**src/rtl/cap_touch_scanner.sv**
```systemverilog
// Capacitive pad scanner: discharges/charges the shared line, times each pad's
// rise, then debounces the readings into touch state and sticky hit events.
module cap_touch_scanner #(
    parameter int unsigned NUM_PADS         = 9,
    parameter int unsigned CNT_W            = 16,
    parameter int unsigned DISCHARGE_CYCLES = 200,
    parameter int unsigned TIMEOUT_CYCLES   = 4000,
    parameter int unsigned DEBOUNCE_SCANS   = 3
) (
    input  logic                clock,
    input  logic                reset,
    input  logic                enable,
    input  logic [CNT_W-1:0]    threshold,
    input  logic [NUM_PADS-1:0] capacitive_sensors_in,
    output logic                capacitive_sensors_out,
    output logic [NUM_PADS-1:0] touch_state,
    output logic [NUM_PADS-1:0] touch_event,
    input  logic [NUM_PADS-1:0] event_clear,
    output logic                scan_done,
    input  logic [3:0]          debug_sel,
    output logic [CNT_W-1:0]    debug_count
);

    localparam int unsigned DBW = $clog2(DEBOUNCE_SCANS + 1);

    typedef enum logic [1:0] {
        ST_IDLE,
        ST_DISCHARGE,
        ST_CHARGE,
        ST_EVAL
    } state_t;

    state_t              state, next_state;
    logic [CNT_W-1:0]    cnt;
    logic [NUM_PADS-1:0] sync1, sync2;
    logic [NUM_PADS-1:0] captured, cap_now;
    logic [CNT_W-1:0]    rise_work [NUM_PADS];
    logic [CNT_W-1:0]    rise_pub  [NUM_PADS];
    logic [DBW-1:0]      db_cnt    [NUM_PADS];
    logic [DBW-1:0]      db_next   [NUM_PADS];
    logic [NUM_PADS-1:0] raw, ts_next, ev_set;

    always_ff @(posedge clock) begin
        if (reset) begin
            sync1 <= '0;
            sync2 <= '0;
        end else begin
            sync1 <= capacitive_sensors_in;
            sync2 <= sync1;
        end
    end

    always_ff @(posedge clock) begin
        if (reset) state <= ST_IDLE;
        else       state <= next_state;
    end

    always_comb begin
        next_state = state;
        cap_now    = sync2 & ~captured;
        case (state)
            ST_IDLE:      if (enable) next_state = ST_DISCHARGE;
            ST_DISCHARGE: if (cnt == CNT_W'(DISCHARGE_CYCLES - 1)) next_state = ST_CHARGE;
            ST_CHARGE: begin
                if (((captured | cap_now) == '1) || (cnt == CNT_W'(TIMEOUT_CYCLES - 1)))
                    next_state = ST_EVAL;
            end
            ST_EVAL:      next_state = enable ? ST_DISCHARGE : ST_IDLE;
            default:      next_state = ST_IDLE;
        endcase
    end

    // Charge line is registered off next_state so it is glitch-free and high
    // exactly for the CHARGE cycles.
    always_ff @(posedge clock) begin
        if (reset) capacitive_sensors_out <= 1'b0;
        else       capacitive_sensors_out <= (next_state == ST_CHARGE);
    end

    always_ff @(posedge clock) begin
        if (reset) begin
            cnt      <= '0;
            captured <= '0;
            for (int unsigned i = 0; i < NUM_PADS; i++) rise_work[i] <= '0;
        end else begin
            case (state)
                ST_DISCHARGE: begin
                    captured <= '0;
                    cnt      <= (next_state == ST_CHARGE) ? '0 : cnt + 1'b1;
                end
                ST_CHARGE: begin
                    cnt      <= cnt + 1'b1;
                    captured <= captured | cap_now;
                    for (int unsigned i = 0; i < NUM_PADS; i++) begin
                        if (cap_now[i])
                            rise_work[i] <= cnt;
                        else if (!captured[i] && next_state == ST_EVAL)
                            rise_work[i] <= CNT_W'(TIMEOUT_CYCLES);
                    end
                end
                default: cnt <= '0;
            endcase
        end
    end

    always_comb begin
        for (int unsigned i = 0; i < NUM_PADS; i++) raw[i] = (rise_work[i] >= threshold);
    end

    always_comb begin
        ts_next = touch_state;
        ev_set  = '0;
        for (int unsigned i = 0; i < NUM_PADS; i++) begin
            db_next[i] = db_cnt[i];
            if (state == ST_EVAL) begin
                if (raw[i] == touch_state[i]) begin
                    db_next[i] = '0;
                end else if (db_cnt[i] == DBW'(DEBOUNCE_SCANS - 1)) begin
                    ts_next[i] = raw[i];
                    db_next[i] = '0;
                    ev_set[i]  = raw[i];
                end else begin
                    db_next[i] = db_cnt[i] + 1'b1;
                end
            end
        end
    end

    always_ff @(posedge clock) begin
        if (reset) begin
            touch_state <= '0;
            touch_event <= '0;
            scan_done   <= 1'b0;
            for (int unsigned i = 0; i < NUM_PADS; i++) begin
                db_cnt[i]   <= '0;
                rise_pub[i] <= '0;
            end
        end else begin
            touch_state <= ts_next;
            touch_event <= (touch_event & ~event_clear) | ev_set;
            scan_done   <= (state == ST_EVAL);
            for (int unsigned i = 0; i < NUM_PADS; i++) begin
                db_cnt[i] <= db_next[i];
                if (state == ST_EVAL) rise_pub[i] <= rise_work[i];
            end
        end
    end

    always_comb begin
        debug_count = '0;
        if (32'(debug_sel) < NUM_PADS) debug_count = rise_pub[debug_sel];
    end

endmodule

```
**config.mk**
```make
export PLATFORM = ihp-sg13g2
export DESIGN_NAME = cap_touch_scanner
export DESIGN_NICKNAME = d
export VERILOG_FILES = /design/src/rtl/cap_touch_scanner.sv
export SDC_FILE = /design/constraint.sdc
export NUM_CORES = 1
export LEC_CHECK = 0
export BUFFER_PORTS_ARGS = -buffer_cell sg13g2_buf_2
export CORE_MARGIN = 17
export CORE_UTILIZATION = 32
export CTS_CLUSTER_DIAMETER = 150
export DETAILED_ROUTE_END_ITERATION = 12
export GPL_TIMING_DRIVEN = 0
export PLACE_DENSITY = 0.53
export SLEW_MARGIN = 20
export SYNTH_ARGS = -nofsm -noshare
export SYNTH_HDL_FRONTEND = slang
export SYNTH_SLANG_ARGS = --single-unit
```
**constraint.sdc**
```tcl
create_clock -name clock -period 3.1 [get_ports clock]
set_input_delay 0.155 -clock clock [delete_from_list [all_inputs] [get_ports clock]]
set_output_delay 0.155 -clock clock [all_outputs]
set_load 0.02 [all_outputs]
```
**ihp-sg13g2_excerpts/config.mk**
```make
# From ihp-sg13g2/config.mk (excerpt)
# A value set with ?= is a default, which the design's own settings replace.
export DONT_USE_CELLS += \
sg13g2_lgcp_1 \
sg13g2_sighold \
sg13g2_slgcp_1 \
sg13g2_dfrbp_2
export IO_PLACER_V ?= Metal2
export IO_PLACER_H ?= Metal3
export MIN_ROUTING_LAYER    ?= Metal2
export MAX_ROUTING_LAYER    ?= Metal5
```
**ihp-sg13g2_excerpts/tech.lef**
```lef
# From ihp-sg13g2/lef/sg13g2_tech.lef (excerpt)
LAYER Metal2
  TYPE ROUTING ;
  DIRECTION VERTICAL ;
  PITCH 0.48 ;
  WIDTH 0.20 ;
END Metal2
LAYER Metal3
  TYPE ROUTING ;
  DIRECTION HORIZONTAL ;
  PITCH 0.42 ;
  WIDTH 0.20 ;
END Metal3
LAYER Metal4
  TYPE ROUTING ;
  DIRECTION VERTICAL ;
  PITCH 0.48 ;
  WIDTH 0.20 ;
END Metal4
LAYER Metal5
  TYPE ROUTING ;
  DIRECTION HORIZONTAL ;
  PITCH 0.42 ;
  WIDTH 0.20 ;
END Metal5
# From ihp-sg13g2/lef/sg13g2_stdcell.lef (excerpt)
SITE CoreSite
  CLASS CORE ;
  SIZE 0.48 BY 3.78 ;
END CoreSite
```
**ihp-sg13g2_excerpts/setRC.tcl**
```tcl
# From ihp-sg13g2/setRC.tcl (excerpt)
# Resistance in kohm and capacitance in pF, per um of wire. Final timing uses extracted values instead.
set_layer_rc -layer Metal2 -resistance 2.53519E-03 -capacitance 1.69121E-04
set_layer_rc -layer Metal3 -resistance 1.54329E-03 -capacitance 1.82832E-04
set_layer_rc -layer Metal4 -resistance 6.31424E-04 -capacitance 1.66454E-04
set_layer_rc -layer Metal5 -resistance 6.84051E-04 -capacitance 8.57431E-05
set_wire_rc -signal -resistance 2.07259E-03 -capacitance 1.73072E-04
set_wire_rc -clock -resistance 2.48603E-03 -capacitance 1.44812E-04
```
**ihp-sg13g2_excerpts/cells.lib**
```liberty
/* Parts of the Liberty data used for synthesis and timing (excerpt, values as in the source).
   Cells: for some kinds of gate, the type with the most total area after synthesis of the first
   run. Some cells of the worst setup path after layout of the first run are included. Delay tables
   are given for some arcs of that path, cut to the rows and columns near its slews and loads. Of an
   arc's conditions, only those that set its delay on the path are kept. Everything else is left
   out. */
/* ihp-sg13g2/lib/sg13g2_stdcell_typ_1p20V_25C.lib */
library (sg13g2_stdcell_typ_1p20V_25C) {
  delay_model : table_lookup;
  capacitive_load_unit (1,pf);
  leakage_power_unit : "1pW";
  time_unit : "1ns";
  voltage_unit : "1V";
  input_threshold_pct_fall : 50;
  input_threshold_pct_rise : 50;
  nom_temperature : 25;
  nom_voltage : 1.2;
  output_threshold_pct_fall : 50;
  output_threshold_pct_rise : 50;
  slew_lower_threshold_pct_fall : 20;
  slew_lower_threshold_pct_rise : 20;
  slew_upper_threshold_pct_fall : 80;
  slew_upper_threshold_pct_rise : 80;
  operating_conditions (sg13g2_stdcell_typ_1p20V_25C) {
    process : 1;
    temperature : 25;
    voltage : 1.2;
  }
  lu_table_template (TIMING_DELAY_7x7ds1) {
    variable_1 : input_net_transition;
    variable_2 : total_output_net_capacitance;
  }
  cell (sg13g2_a21o_1) {
    area : 12.7008;
    pin (X) {
      direction : "output";
      function : "((A1*A2)+B1)";
      max_capacitance : 0.3;
      timing () {
        related_pin : "B1";
        timing_sense : positive_unate;
        timing_type : combinational;
        when : "(A1 * !A2)";
        cell_rise (TIMING_DELAY_7x7ds1) {
          index_1 ("0.3294, 0.6408");
          index_2 ("0.001, 0.0234");
          values ( \
            "0.137853, 0.21279", \
            "0.178423, 0.263195" \
          );
        }
      }
    }
    pin (A1) {
      direction : "input";
      capacitance : 0.00271758;
    }
    pin (A2) {
      direction : "input";
      capacitance : 0.00280734;
    }
    pin (B1) {
      direction : "input";
      capacitance : 0.00263163;
    }
  }
  cell (sg13g2_a21oi_1) {
    area : 9.072;
    cell_leakage_power : 114.477;
    pin (Y) {
      direction : "output";
      function : "!((A1*A2)+B1)";
      max_capacitance : 0.3;
    }
    pin (A1) {
      direction : "input";
      capacitance : 0.00301392;
    }
    pin (A2) {
      direction : "input";
      capacitance : 0.00304949;
    }
    pin (B1) {
      direction : "input";
      capacitance : 0.00287829;
    }
  }
  cell (sg13g2_buf_1) {
    area : 7.2576;
    pin (X) {
      direction : "output";
      function : "A";
      max_capacitance : 0.3;
      timing () {
        related_pin : "A";
        timing_sense : positive_unate;
        timing_type : combinational;
        cell_rise (TIMING_DELAY_7x7ds1) {
          index_1 ("0.0186, 0.0966");
          index_2 ("0.0648, 0.108, 0.18");
          values ( \
            "0.230819, 0.350969, 0.551218", \
            "0.26469, 0.385024, 0.585176" \
          );
        }
      }
    }
    pin (A) {
      direction : "input";
      capacitance : 0.00226339;
    }
  }
  cell (sg13g2_dfrbpq_1) {
    area : 48.9888;
    cell_leakage_power : 510.516;
    pin (Q) {
      direction : "output";
      function : "IQ";
      max_capacitance : 0.3;
      timing () {
        related_pin : "CLK";
        timing_sense : non_unate;
        timing_type : rising_edge;
        cell_rise (TIMING_DELAY_7x7ds1) {
          index_1 ("0.0186, 0.0966");
          index_2 ("0.001, 0.0234");
          values ( \
            "0.156312, 0.221556", \
            "0.193883, 0.259702" \
          );
        }
      }
    }
    pin (CLK) {
      direction : "input";
      capacitance : 0.00276968;
    }
    pin (D) {
      direction : "input";
      capacitance : 0.00141962;
    }
    pin (RESET_B) {
      direction : "input";
      capacitance : 0.00508666;
    }
    ff (IQ,IQN) {
      clear : "RESET_B'";
      clocked_on : "CLK";
      next_state : "D";
    }
  }
  cell (sg13g2_mux4_1) {
    area : 38.1024;
    cell_leakage_power : 464.975;
    pin (X) {
      direction : "output";
      function : "(A0*(!S0*!S1))+(A1*(S0*!S1))+(A2*(!S0*S1))+(A3*(S0*S1))";
      max_capacitance : 0.3;
    }
    pin (A0) {
      direction : "input";
      capacitance : 0.0027824;
    }
    pin (A1) {
      direction : "input";
      capacitance : 0.00275974;
    }
    pin (A2) {
      direction : "input";
      capacitance : 0.00278105;
    }
    pin (A3) {
      direction : "input";
      capacitance : 0.00284281;
    }
    pin (S0) {
      direction : "input";
      capacitance : 0.00824878;
    }
    pin (S1) {
      direction : "input";
      capacitance : 0.00501805;
    }
  }
  cell (sg13g2_nand2_1) {
    area : 7.2576;
    cell_leakage_power : 81.2456;
    pin (Y) {
      direction : "output";
      function : "!(A*B)";
      max_capacitance : 0.3;
    }
    pin (A) {
      direction : "input";
      capacitance : 0.00288593;
    }
    pin (B) {
      direction : "input";
      capacitance : 0.00297812;
    }
  }
  cell (sg13g2_nand3_1) {
    area : 9.072;
    pin (Y) {
      direction : "output";
      function : "!(A*B*C)";
      max_capacitance : 0.3;
      timing () {
        related_pin : "A";
        timing_sense : negative_unate;
        timing_type : combinational;
        cell_fall (TIMING_DELAY_7x7ds1) {
          index_1 ("0.0186, 0.0966, 0.174");
          index_2 ("0.001, 0.0234");
          values ( \
            "0.0439296, 0.180243", \
            "0.0694206, 0.217081", \
            "0.0856332, 0.252329" \
          );
        }
      }
    }
    pin (A) {
      direction : "input";
      capacitance : 0.00287977;
    }
    pin (B) {
      direction : "input";
      capacitance : 0.00300949;
    }
    pin (C) {
      direction : "input";
      capacitance : 0.00297917;
    }
  }
  cell (sg13g2_nor2_2) {
    area : 10.8864;
    pin (Y) {
      direction : "output";
      function : "!(A+B)";
      max_capacitance : 0.3;
      timing () {
        related_pin : "B";
        timing_sense : negative_unate;
        timing_type : combinational;
        cell_rise (TIMING_DELAY_7x7ds1) {
          index_1 ("0.174, 0.3294");
          index_2 ("0.0234, 0.039");
          values ( \
            "0.161613, 0.212425", \
            "0.204997, 0.266687" \
          );
        }
      }
    }
    pin (A) {
      direction : "input";
      capacitance : 0.00580332;
    }
    pin (B) {
      direction : "input";
      capacitance : 0.00560432;
    }
  }
  cell (sg13g2_o21ai_1) {
    area : 9.072;
    cell_leakage_power : 126.64;
    pin (Y) {
      direction : "output";
      function : "!((A1+A2)*B1)";
      max_capacitance : 0.3;
      timing () {
        related_pin : "B1";
        timing_sense : negative_unate;
        timing_type : combinational;
        when : "(!A1 * A2)";
        cell_fall (TIMING_DELAY_7x7ds1) {
          index_1 ("0.0186, 0.0966, 0.174");
          index_2 ("0.001, 0.0234");
          values ( \
            "0.0305325, 0.125421", \
            "0.0513187, 0.164905", \
            "0.0623565, 0.198658" \
          );
        }
      }
    }
    pin (A1) {
      direction : "input";
      capacitance : 0.00337155;
    }
    pin (A2) {
      direction : "input";
      capacitance : 0.0033406;
    }
    pin (B1) {
      direction : "input";
      capacitance : 0.00320963;
    }
  }
}
```
The excerpt's cells in the synthesized netlist of the first run:

Cells by type
* dfrbpq_1: number 371, total area 18174.8 um^2
* nand2_1: number 376, total area 2728.9 um^2
* a21oi_1: number 223, total area 2023.1 um^2
* mux4_1: number 28, total area 1066.9 um^2
* o21ai_1: number 104, total area 943.5 um^2
* buf_1: number 126, total area 914.5 um^2
* nand3_1: number 24, total area 217.7 um^2
* a21o_1: number 16, total area 203.2 um^2
* nor2_2: number 4, total area 43.5 um^2
* other types (30): number 913, total area 9279.8 um^2
* all cells: number 2185, total area 35595.9 um^2

Cell delays on the worst setup path of the routed design of the first run:

With extracted wires. A load is pins plus wire; the timer also models wire resistance, so a delay can differ from the table's value at that load.

* kind: register to register
* launch clock arrival: 0.2918 ns

Arc by arc
* dfrbpq_1: pins CLK->Q, edges rise->rise, wire delay to the input 0.0000 ns, input transition 0.0233 ns, load capacitance 0.0186 pF, cell delay 0.2099 ns, output arrival 0.5017 ns
* buf_16: pins A->X, edges rise->rise, wire delay to the input 0.0002 ns, input transition 0.0834 ns, load capacitance 0.0398 pF, cell delay 0.0946 ns, output arrival 0.5966 ns
* buf_1: pins A->X, edges rise->rise, wire delay to the input 0.0004 ns, input transition 0.0264 ns, load capacitance 0.0979 pF, cell delay 0.3211 ns, output arrival 0.9181 ns
* nand4_1: pins C->Y, edges rise->fall, wire delay to the input 0.0010 ns, input transition 0.3992 ns, load capacitance 0.0141 pF, cell delay 0.2865 ns, output arrival 1.2056 ns
* nor2_2: pins B->Y, edges fall->rise, wire delay to the input 0.0001 ns, input transition 0.2154 ns, load capacitance 0.0257 pF, cell delay 0.1808 ns, output arrival 1.3866 ns
* nand3_1: pins A->Y, edges rise->fall, wire delay to the input 0.0006 ns, input transition 0.1498 ns, load capacitance 0.0068 pF, cell delay 0.1218 ns, output arrival 1.5089 ns
* buf_4: pins A->X, edges fall->fall, wire delay to the input 0.0001 ns, input transition 0.0961 ns, load capacitance 0.0349 pF, cell delay 0.1228 ns, output arrival 1.6319 ns
* nand2_2: pins B->Y, edges fall->rise, wire delay to the input 0.0014 ns, input transition 0.0420 ns, load capacitance 0.0105 pF, cell delay 0.0466 ns, output arrival 1.6799 ns
* buf_8: pins A->X, edges rise->rise, wire delay to the input 0.0001 ns, input transition 0.0657 ns, load capacitance 0.0399 pF, cell delay 0.0937 ns, output arrival 1.7737 ns
* o21ai_1: pins B1->Y, edges rise->fall, wire delay to the input 0.0010 ns, input transition 0.0339 ns, load capacitance 0.0034 pF, cell delay 0.0452 ns, output arrival 1.8198 ns
* inv_1: pins A->Y, edges fall->rise, wire delay to the input 0.0000 ns, input transition 0.0421 ns, load capacitance 0.0039 pF, cell delay 0.0357 ns, output arrival 1.8556 ns
* o21ai_1: pins A1->Y, edges rise->fall, wire delay to the input 0.0000 ns, input transition 0.0281 ns, load capacitance 0.0080 pF, cell delay 0.0798 ns, output arrival 1.9354 ns
* buf_4: pins A->X, edges fall->fall, wire delay to the input 0.0001 ns, input transition 0.0679 ns, load capacitance 0.0376 pF, cell delay 0.1114 ns, output arrival 2.0469 ns
* buf_16: pins A->X, edges fall->fall, wire delay to the input 0.0006 ns, input transition 0.0431 ns, load capacitance 0.0172 pF, cell delay 0.0776 ns, output arrival 2.1251 ns
* buf_1: pins A->X, edges fall->fall, wire delay to the input 0.0002 ns, input transition 0.0201 ns, load capacitance 0.0407 pF, cell delay 0.1470 ns, output arrival 2.2723 ns
* nor3_1: pins A->Y, edges fall->rise, wire delay to the input 0.0002 ns, input transition 0.1305 ns, load capacitance 0.0269 pF, cell delay 0.3428 ns, output arrival 2.6153 ns
* a21o_1: pins B1->X, edges rise->rise, wire delay to the input 0.0011 ns, input transition 0.3602 ns, load capacitance 0.0027 pF, cell delay 0.1475 ns, output arrival 2.7639 ns

* arrival: 2.7640 ns
* data required time: 3.2754 ns
* setup slack: 0.5115 ns

==> results_dict.tcl, run 1 <==
set metrics [dict create \
    rsz0062_at_grt "no" \
    dp.final_hpwl_mm 86.7 \
    grt_use_metal4_pct 1.79 \
    die_w_um 368 \
    drt-initial-drc-count 1190 \
    ios 77 \
    r2r_start "cnt[2]$_SDFF_PP0_" \
    taps 0 \
    syn-instance-count 2185 \
    cts_buffers 56 \
    cts_root_buffer "buf_16" \
    num_antenna_cells 0 \
    initial_core_util_pct 32.5 \
    p_per_area_mw_per_mm2 262 \
    cts_setup_buffers 0 \
    crit_start "cnt[2]$_SDFF_PP0_" \
    final_common_cell "nand2_1" \
    die_area_mm2 0.135 \
    cts_tree "built" \
    power_w 0.0112 \
    final-setup-viol-count 0 \
    wire_per_inst_um 37.0 \
    place_inst 2740 \
    r2r_cells 16 \
    ctsResizeCount 0 \
    grt_pass1_wl_mm 145 \
    synthToLayoutAreaGrowth_pct 19.4 \
    cp-endpoint "rise_work[2][5]$_SDFFCE_PN0P_" \
    synth_warnings 9 \
    grt_busiest_layer "Metal2" \
    clkLatencyLatePin_ps 290 \
    fmaxAchievable_mhz 386 \
    crit_type "reg -> reg" \
    use_metal2_pct 21.8 \
    synth_simple_gate_area_share_pct 19.9 \
    slew_headroom_pct 80.3 \
    arrival_ps 2760 \
    nets 2848 \
    fin_cells 2807 \
    syn_avg_cell_area_um2 16.3 \
    drv_fanout 0 \
    viasPerCell 6.11 \
    clk_path_buf_depth 3 \
    cts_num_sinks 371 \
    maxCapViolations 0 \
    r2r_slack_ps 510 \
    grt_pass1_vias 17100 \
    core.rowCount 87 \
    vias 17100 \
    synth_comb_area_leader "simple AND/OR/NAND/NOR gates" \
    hold_buffers 9 \
    final-hold-violation-count 0 \
    status "completed" \
    gr-total-overflow 0 \
    holdWs_ps 68.5 \
    drt_wl_total_mm 104 \
    min_period_over_period_pct 83.5 \
    die_h_um 368 \
    drv_slew 0 \
    cts-htree-levels 3 \
    hold_depth 3 \
    crit_required_ps 3280 \
    tightest_slew_ps 495 \
    fillers 6921 \
    rr_endpoint "rise_work[2][5]$_SDFFCE_PN0P_" \
    port_buffers 56 \
    grtUsagemetal3_pct 16.5 \
    grt_use_total_pct 9.86 \
    muxShareOfSynthArea_pct 5.80 \
    crit_fanout 8 \
    hold_path.class "in -> reg" \
    cts.reportedPaths.clkPinSlew_ps 20 \
    synth_xor_area_share_pct 1.39 \
    vdd.ir_drop.worst_uv 3740 \
    drive_above_1_share_pct 7.62 \
    postRouteAntennaNets 0 \
    grt_max_degree 9 \
    final_cell_mix "nand2_1, dfrbpq_1, tiehi" \
    ys_seq_area_share_pct 51.1 \
    place.gp.congestion 0.536 \
    worstSetupEndpointType "register" \
    startpoint_type "register" \
    fp.coreArea_mm2 0.110 \
    leakage_nw 4370 \
    ys_types 39 \
    syn-cell-area_mm2 0.0356 \
    finalSetupTns_ps 0 \
    synth_compound_gate_area_share_pct 13.6 \
    ys_ff_latch 371 \
    antenna_found_initial 0 \
    skew_ps 10.5 \
    drc 0 \
    period_needed_ps 2590 \
    drt_pass1_iterations 5 \
]
## stage by stage
step           utilization [%]  cell area [um^2]  setup WS [ps]
6_report                  38.8             42500            511
5_1_grt                   38.8             42500            382
4_1_cts                   38.8             42500            525
3_5_place_dp              36.3             39700            517
3_3_place_gp              35.4             38800           1000
2_1_floorplan                -             38300           1580
## power breakdown
part,switching (W),total [W],internal (W)
Combinational,0.000285,0.000452,0.000167
Sequential,0.00000350,0.00650,0.00650
Clock,0.00148,0.00420,0.00272
Total,0.00177,0.0112,0.00938
## cell type report
class / instances / area [um^2] / share of cell area (%)
Inverter: 160 / 885 / 2.08
Buffer: 205 / 2040 / 4.81
Multi-Input combinational cell: 1448 / 14500 / 34.1
Clock buffer: 58 / 2630 / 6.19
Tie cell: 371 / 2690 / 6.33
Sequential cell: 371 / 18200 / 42.8
Timing Repair Buffer: 194 / 1590 / 3.74
## state kept, by name (all words and copies together) (netlist names)
| name | flops |
|---|---|
| rise_pub | 144 |
| rise_work | 144 |
| db_cnt | 18 |
| cnt | 16 |
| captured | 9 |
| sync1 | 9 |
| sync2 | 9 |
| touch_event | 9 |
| touch_state | 9 |
| state | 2 |
| capacitive_sensors_out | 1 |
| scan_done | 1 |
## worst max-delay path: stages, from the launching register on
cell and delay [ps]:
dfrbpq_1 210, buf_16 90, buf_1 320, nand4_1 290
nor2_2 180, nand3_1 120, buf_4 120, nand2_2 50
buf_8 90, o21ai_1 50, inv_1 40, o21ai_1 80
buf_4 110, buf_16 80, buf_1 150, nor3_1 340
a21o_1 150
## how the worst min path moves through the flow
stage | start | endpoint | slack [ps]
3_5_place_dp | sync1[8]$_SDFF_PP0_ | sync2[8]$_SDFF_PP0_ | 250
3_3_place_gp | sync1[1]$_SDFF_PP0_ | sync2[1]$_SDFF_PP0_ | 250
5_1_grt | event_clear[0] | touch_event[0]$_SDFF_PP0_ | 0.4
2_1_floorplan | capacitive_sensors_in[0] | sync1[0]$_SDFF_PP0_ | 250
4_1_cts | event_clear[0] | touch_event[0]$_SDFF_PP0_ | 0.6
6_report | event_clear[8] | touch_event[8]$_SDFF_PP0_ | 70
## metal layers
metal   vias to the layer above  wire length [um]
Metal2                     7899             47500
Metal1                     8558                 -
Metal3                      651             48000
Metal4                       34              8080
Metal5                        -               262
## synthesized netlist by cell type
master    instances  area [um^2]
tiehi             1         7.26
nor4_1           14          152
nand4_1          23          250
dfrbpq_1        371        18200
nor2_2            4         43.5
nor2b_1          99          898
nand2b_1         93          844
nor3_1           55          499
mux2_1           55          998
nand3b_1         17          216
a221oi_1         26          377
nor2b_2           1         12.7
mux4_1           28         1070
nand2_1         376         2730
nor4_2            4         87.1
buf_8            11          259
nand3_1          24          218
or2_1             7         63.5
a21oi_1         223         2020
nor3_2            6         98.0
buf_4            33          479
and3_1            4         50.8
a21o_1           16          203
or3_1             3         38.1
inv_4             2         21.8
a21oi_2           1         14.5
buf_16            2         90.7
nand2_2           1         10.9
xor2_1            8          116
a22oi_1         118         1280
o21ai_1         104          943
and2_1            6         54.4
buf_1           126          914
inv_1           156          849
buf_2            33          299
nor2_1           99          719
or4_1             7          102
xnor2_1          26          377
inv_2             2         14.5
## cells by family (layout without fill, tap and decap cells)
| group | after synthesis | after routing |
|---|---|---|
| simple gates | 843 | 843 |
| compound gates | 488 | 488 |
| flops | 371 | 371 |
| buf+inv | 365 | 617 |
| mux | 83 | 83 |
| xor+xnor | 34 | 34 |
| other cells | 1 | 371 |
Note: power is estimated with default switching activity, not from simulation.
==> run 2, diff against run 1 <==
==> constraint.sdc (replaced) <==
create_clock -name clock -period 2.4 [get_ports clock]
set_input_delay 0.12 -clock clock [delete_from_list [all_inputs] [get_ports clock]]
set_output_delay 0.12 -clock clock [all_outputs]
set_load 0.02 [all_outputs]
==> results_dict.tcl, run 2 (synthesis gave the netlist of run 1 again) <==
set metrics [dict create \
    gr-total-overflow 0 \
    dp.final_hpwl_mm 86.7 \
    vias 17200 \
    initial_core_util_pct 32.5 \
    power_frac_comb_pct 4.1 \
    viasPerCell 6.11 \
    switching_share_pct 15.8 \
    path_cells "buf_8 > buf_1 > or4_1 > nor3_1 > nand3_1 > buf_4 > nand2_2 > buf_8 > o21ai_1 > inv_1 > o21ai_1 > buf_4 > buf_16 > buf_1 > nor3_1 > a21o_1" \
    place.gp.congestion 0.536 \
    die_h_um 368 \
    min_from "event_clear[4]" \
    die_w_um 368 \
    drv_fanout 0 \
    p_per_area_mw_per_mm2 338 \
    cts-htree-levels 3 \
    clock_power_share_pct 37.7 \
    post-route-util_pct 38.9 \
    leakage_nw 4370 \
    final_common_cell "nand2_1" \
    fmaxAchievable_mhz 429 \
    slew_headroom_pct 80.0 \
    crit_family "buffers and inverters" \
    synthToLayoutAreaGrowth_pct 19.8 \
    cp_slowest_cell "nor3_1" \
    drt_pass1_iterations 5 \
    period_needed_ps 2330 \
    grt_use_total_pct 9.88 \
    cts_buffers 56 \
    skew_ps 9.75 \
    p_seq_share_pct 58.3 \
    grt_pass1_wl_mm 146 \
    antenna_found_initial 0 \
    crit_fanout 8 \
    worstSetupEndpointType "register" \
    crit_type "reg -> reg" \
    final_cell_mix "nand2_1, dfrbpq_1, tiehi" \
    final-setup-viol-count 0 \
    crit_required_ps 2570 \
    tightest_slew_ps 500 \
    cts_tree "built" \
    cp_num_buf_inv 8 \
    vdd.ir_drop.worst_uv 4790 \
    grt_pass1_vias 17200 \
    r2r_start "cnt[15]$_SDFF_PP0_" \
    final-hold-violation-count 0 \
    num_antenna_cells 0 \
    die_area_mm2 0.135 \
    drc 0 \
    grt_max_degree 9 \
    core.rowCount 87 \
    maxCapViolations 0 \
    status "completed" \
    postRouteAntennaNets 0 \
    min_period_over_period_pct 97.0 \
    cpPeakStageDelay_ps 280 \
    startpoint_type "register" \
    drive_above_1_share_pct 7.74 \
    taps 0 \
    crit_start "cnt[15]$_SDFF_PP0_" \
    drv_slew 0 \
    wire_per_inst_um 37.0 \
    ios 77 \
    port_buffers 56 \
    drt_wl_total_mm 104 \
    drt-initial-drc-count 1265 \
    clkLatencyLatePin_ps 290 \
    clk_path_buf_depth 3 \
    arrival_ps 2500 \
    cts.reportedPaths.clkPinSlew_ps 30 \
    power_w 0.0144 \
    nets 2856 \
    p_int_w 0.0121 \
    reg.largest.list "rise_pub x144, rise_work x144, db_cnt x18" \
    fillers 6911 \
    fp.coreArea_mm2 0.110 \
    rsz0062_at_grt "yes" \
    hold_path.class "in -> reg" \
    cts_root_buffer "buf_16" \
    switchingPower_w 0.00228 \
    r2r_slack_ps 70 \
    cts_num_sinks 371 \
]
run 2: path summary, 6_finish.rpt:
kind | to | depth (start not counted)
min reg2reg | sync2[2]$_SDFF_PP0_ | 1
max | rise_work[6][5]$_SDFFCE_PN0P_ | 16
min | touch_event[4]$_SDFF_PP0_ | 4
max reg2reg | rise_work[6][5]$_SDFFCE_PN0P_ | 16
run 2: final cells by class:
type	instances	area (um^2)	share of cell area, %
buffer	205	2040	4.79
clock buffer	58	2630	6.17
timing repair buffer	202	1720	4.03
sequential	371	18200	42.6
multi-input combinational	1448	14500	34.0
tie	371	2690	6.31
inverter	160	885	2.08
run 2: power groups by stage:
stage / clock (W) / combinational, W / sequential [W]
after CTS: 0.00545 / 0.000576 / 0.00840
after global routing: 0.00568 / 0.000639 / 0.00839
after detailed placement: 0 / 0.000559 / 0.00847
final: 0.00543 / 0.000590 / 0.00840
after global placement: 0 / 0.000510 / 0.00847
after floorplan: 0 / 0.000370 / 0.00846
run 2: timing repair:
item	in CTS	in global routing
endpoints found under the setup margin	16	46
hold buffers	16	0
hold endpoints to repair	16	0
pin swaps	0	1
gates resized for setup	3	1
setup buffers	0	1
run 2: through the flow:
step                      instance area (um^2)  hold slack [ps]  std cells  setup slack, ps  TNS [ps]
final                                    42600             55.9       2815             71.1         0
after detailed placement                 39700              249       2740             -155      -790
after global placement                   38800              249       2611              337         0
after floorplan                          38300              210       2555              880         0
after global routing                     42600             11.4       2815            -60.3      -163
after CTS                                42600            0.103       2814             41.4         0
run 2: per-layer routing:
layer   share of wire, %  routed length (um)  global-route usage [%]
Metal4               7.7                7970                    1.79
Metal2                46               47800                    21.9
Metal3                46               48100                    16.5
Metal5              0.12                 127                       0
run 2: worst register-to-register path: cells and delay by family (launching register included):
family / cells / stage delay (ps)
buf+inv: 8 / 890
simple gates: 5 / 880
compound gates: 3 / 260
flops: 1 / 180
==> run 3, diff against run 2 <==
--- a/config.mk
+++ b/config.mk
@@ -6,12 +6,11 @@
 export NUM_CORES = 1
 export LEC_CHECK = 0
 export BUFFER_PORTS_ARGS = -buffer_cell sg13g2_buf_2
-export CORE_MARGIN = 17
-export CORE_UTILIZATION = 32
+export CORE_UTILIZATION = 31
 export CTS_CLUSTER_DIAMETER = 150
 export DETAILED_ROUTE_END_ITERATION = 12
 export GPL_TIMING_DRIVEN = 0
-export PLACE_DENSITY = 0.53
+export PLACE_DENSITY = 0.51
 export SLEW_MARGIN = 20
 export SYNTH_ARGS = -nofsm -noshare
 export SYNTH_HDL_FRONTEND = slang
==> results_dict.tcl, run 3 (synthesis gave the netlist of run 1 again) <==
set metrics [dict create \
    clk_path_buf_depth 3 \
    fmaxAchievable_mhz 442 \
    cts_num_sinks 371 \
    gr-total-overflow 0 \
    final_common_cell "nand2_1" \
    antenna_found_initial 0 \
    nets 2857 \
    setup_slack_ps 135 \
    p_seq_share_pct 58.2 \
    switchingPower_w 0.00230 \
    dp_slack_ps -119 \
    worstSetupEndpointType "register" \
    min_period_over_period_pct 94.4 \
    final-setup-viol-count 0 \
    place_area_mm2 0.0397 \
    synthToLayoutAreaGrowth_pct 19.9 \
    fin_cells 2816 \
    grt_busiest_layer "Metal2" \
    taps 0 \
    finalSetupTns_ps 0 \
    drt-initial-drc-count 1103 \
    die_h_um 374 \
    period_needed_ps 2260 \
    maxCapViolations 0 \
    place.gp.congestion 0.525 \
    ios 77 \
    rsz0062_at_grt "yes" \
    hold_path.class "in -> reg" \
    power_w 0.0144 \
    drv_slew 0 \
    drt_wl_total_mm 107 \
    postRouteAntennaNets 0 \
    p_int_w 0.0121 \
    power_frac_comb_pct 4.1 \
    crit_type "reg -> reg" \
    die_area_mm2 0.140 \
    num_antenna_cells 0 \
    grt_pass1_vias 17300 \
    tightest_slew_ps 491 \
    dp.final_hpwl_mm 89.0 \
    use_metal2_pct 22.5 \
    clock_power_share_pct 37.7 \
    slew_headroom_pct 80.4 \
    place_inst 2740 \
    cts.reportedPaths.clkPinSlew_ps 30 \
    p_per_area_mw_per_mm2 338 \
    crit_fanout 8 \
    cts_buffers 56 \
    leakage_nw 4630 \
    vdd.ir_drop.worst_uv 8220 \
    grt_max_degree 9 \
    reg.largest.list "rise_pub x144, rise_work x144, db_cnt x18" \
    clkLatencyLatePin_ps 290 \
    final-hold-violation-count 0 \
    switching_share_pct 15.9 \
    fp.coreArea_mm2 0.114 \
    wire_per_inst_um 38.1 \
    fillers 7247 \
    drv_fanout 0 \
    crit_required_ps 2570 \
    grt_use_total_pct 9.91 \
    arrival_ps 2430 \
    port_buffers 56 \
    drive_above_1_share_pct 7.88 \
    core.rowCount 89 \
    grtUsagemetal3_pct 16.6 \
    grt_use_metal4_pct 1.05 \
    die_w_um 374 \
    drc 0 \
    status "completed" \
    cts-htree-levels 3 \
    cts_tree "built" \
    cts_root_buffer "buf_16" \
    final_cell_mix "nand2_1, dfrbpq_1, tiehi" \
    startpoint_type "register" \
    final_area_mm2 0.0427 \
    initial_core_util_pct 31.3 \
    grt_pass1_wl_mm 149 \
    skew_ps 8.00 \
    viasPerCell 6.16 \
    vias 17400 \
    drt_pass1_iterations 5 \
]
==> run 3: path summary, 6_finish.rpt <==
kind                                           from                       endpoint  slack (ps)  cells after the start
worst max-delay path              cnt[2]$_SDFF_PP0_  rise_work[3][5]$_SDFFCE_PN0P_         140                     16
worst min-delay path                 event_clear[4]      touch_event[4]$_SDFF_PP0_          60                      4
worst max register to register    cnt[2]$_SDFF_PP0_  rise_work[3][5]$_SDFFCE_PN0P_         140                     16
worst min register to register  sync1[8]$_SDFF_PP0_            sync2[8]$_SDFF_PP0_         260                      1
==> run 3: repair_timing <==
item                                    in CTS  in global routing
hold buffers                                16                  1
setup buffers                                0                  1
pin swaps                                    0                  1
gates resized for setup                      2                  6
hold endpoints to repair                    16                  1
endpoints found under the setup margin      11                 55
==> run 3: cell type report <==
cell class                      instances  area (um^2)  area share, %
Tie cell                              371         2690           6.31
Inverter                              160          885           2.07
Timing Repair Buffer                  203         1740           4.07
Clock buffer                           58         2630           6.16
Sequential cell                       371        18200           42.6
Buffer                                205         2040           4.79
Multi-Input combinational cell       1448        14500           34.0
==> run 3: critical path, stage by stage (launching register included) <==
cell and delay (ps):
dfrbpq_1 210, buf_16 100, buf_2 190, nand4_1 190, nor2_2 170, nand3_1 120, buf_4 120, nand2_2 50
buf_8 90, o21ai_1 40, inv_1 40, o21ai_1 80, buf_4 110, buf_16 80, buf_1 170, nor3_1 260
a21o_1 120
==> run 3: metal layers <==
layer	wire (um)	up-vias
Metal5	98	-
Metal4	7020	10
Metal3	49800	615
Metal2	50500	8151
Metal1	-	8578
==> run 3: through the flow <==
stage / hold slack, ps / utilization (%)
after floorplan: 210 / -
after global placement: 248 / 34.1
after detailed placement: 250 / 34.9
after CTS: 4.28 / 37.4
after global routing: 20.1 / 37.5
final: 55.4 / 37.5
==> run 3: power by group through the flow <==
stage / logic (W) / clock network [W] / registers (W)
3_5_place_dp: 0.000564 / 0 / 0.00847
6_report: 0.000594 / 0.00544 / 0.00840
3_3_place_gp: 0.000511 / 0 / 0.00847
5_1_grt: 0.000644 / 0.00567 / 0.00839
4_1_cts: 0.000581 / 0.00546 / 0.00840
2_1_floorplan: 0.000370 / 0 / 0.00846
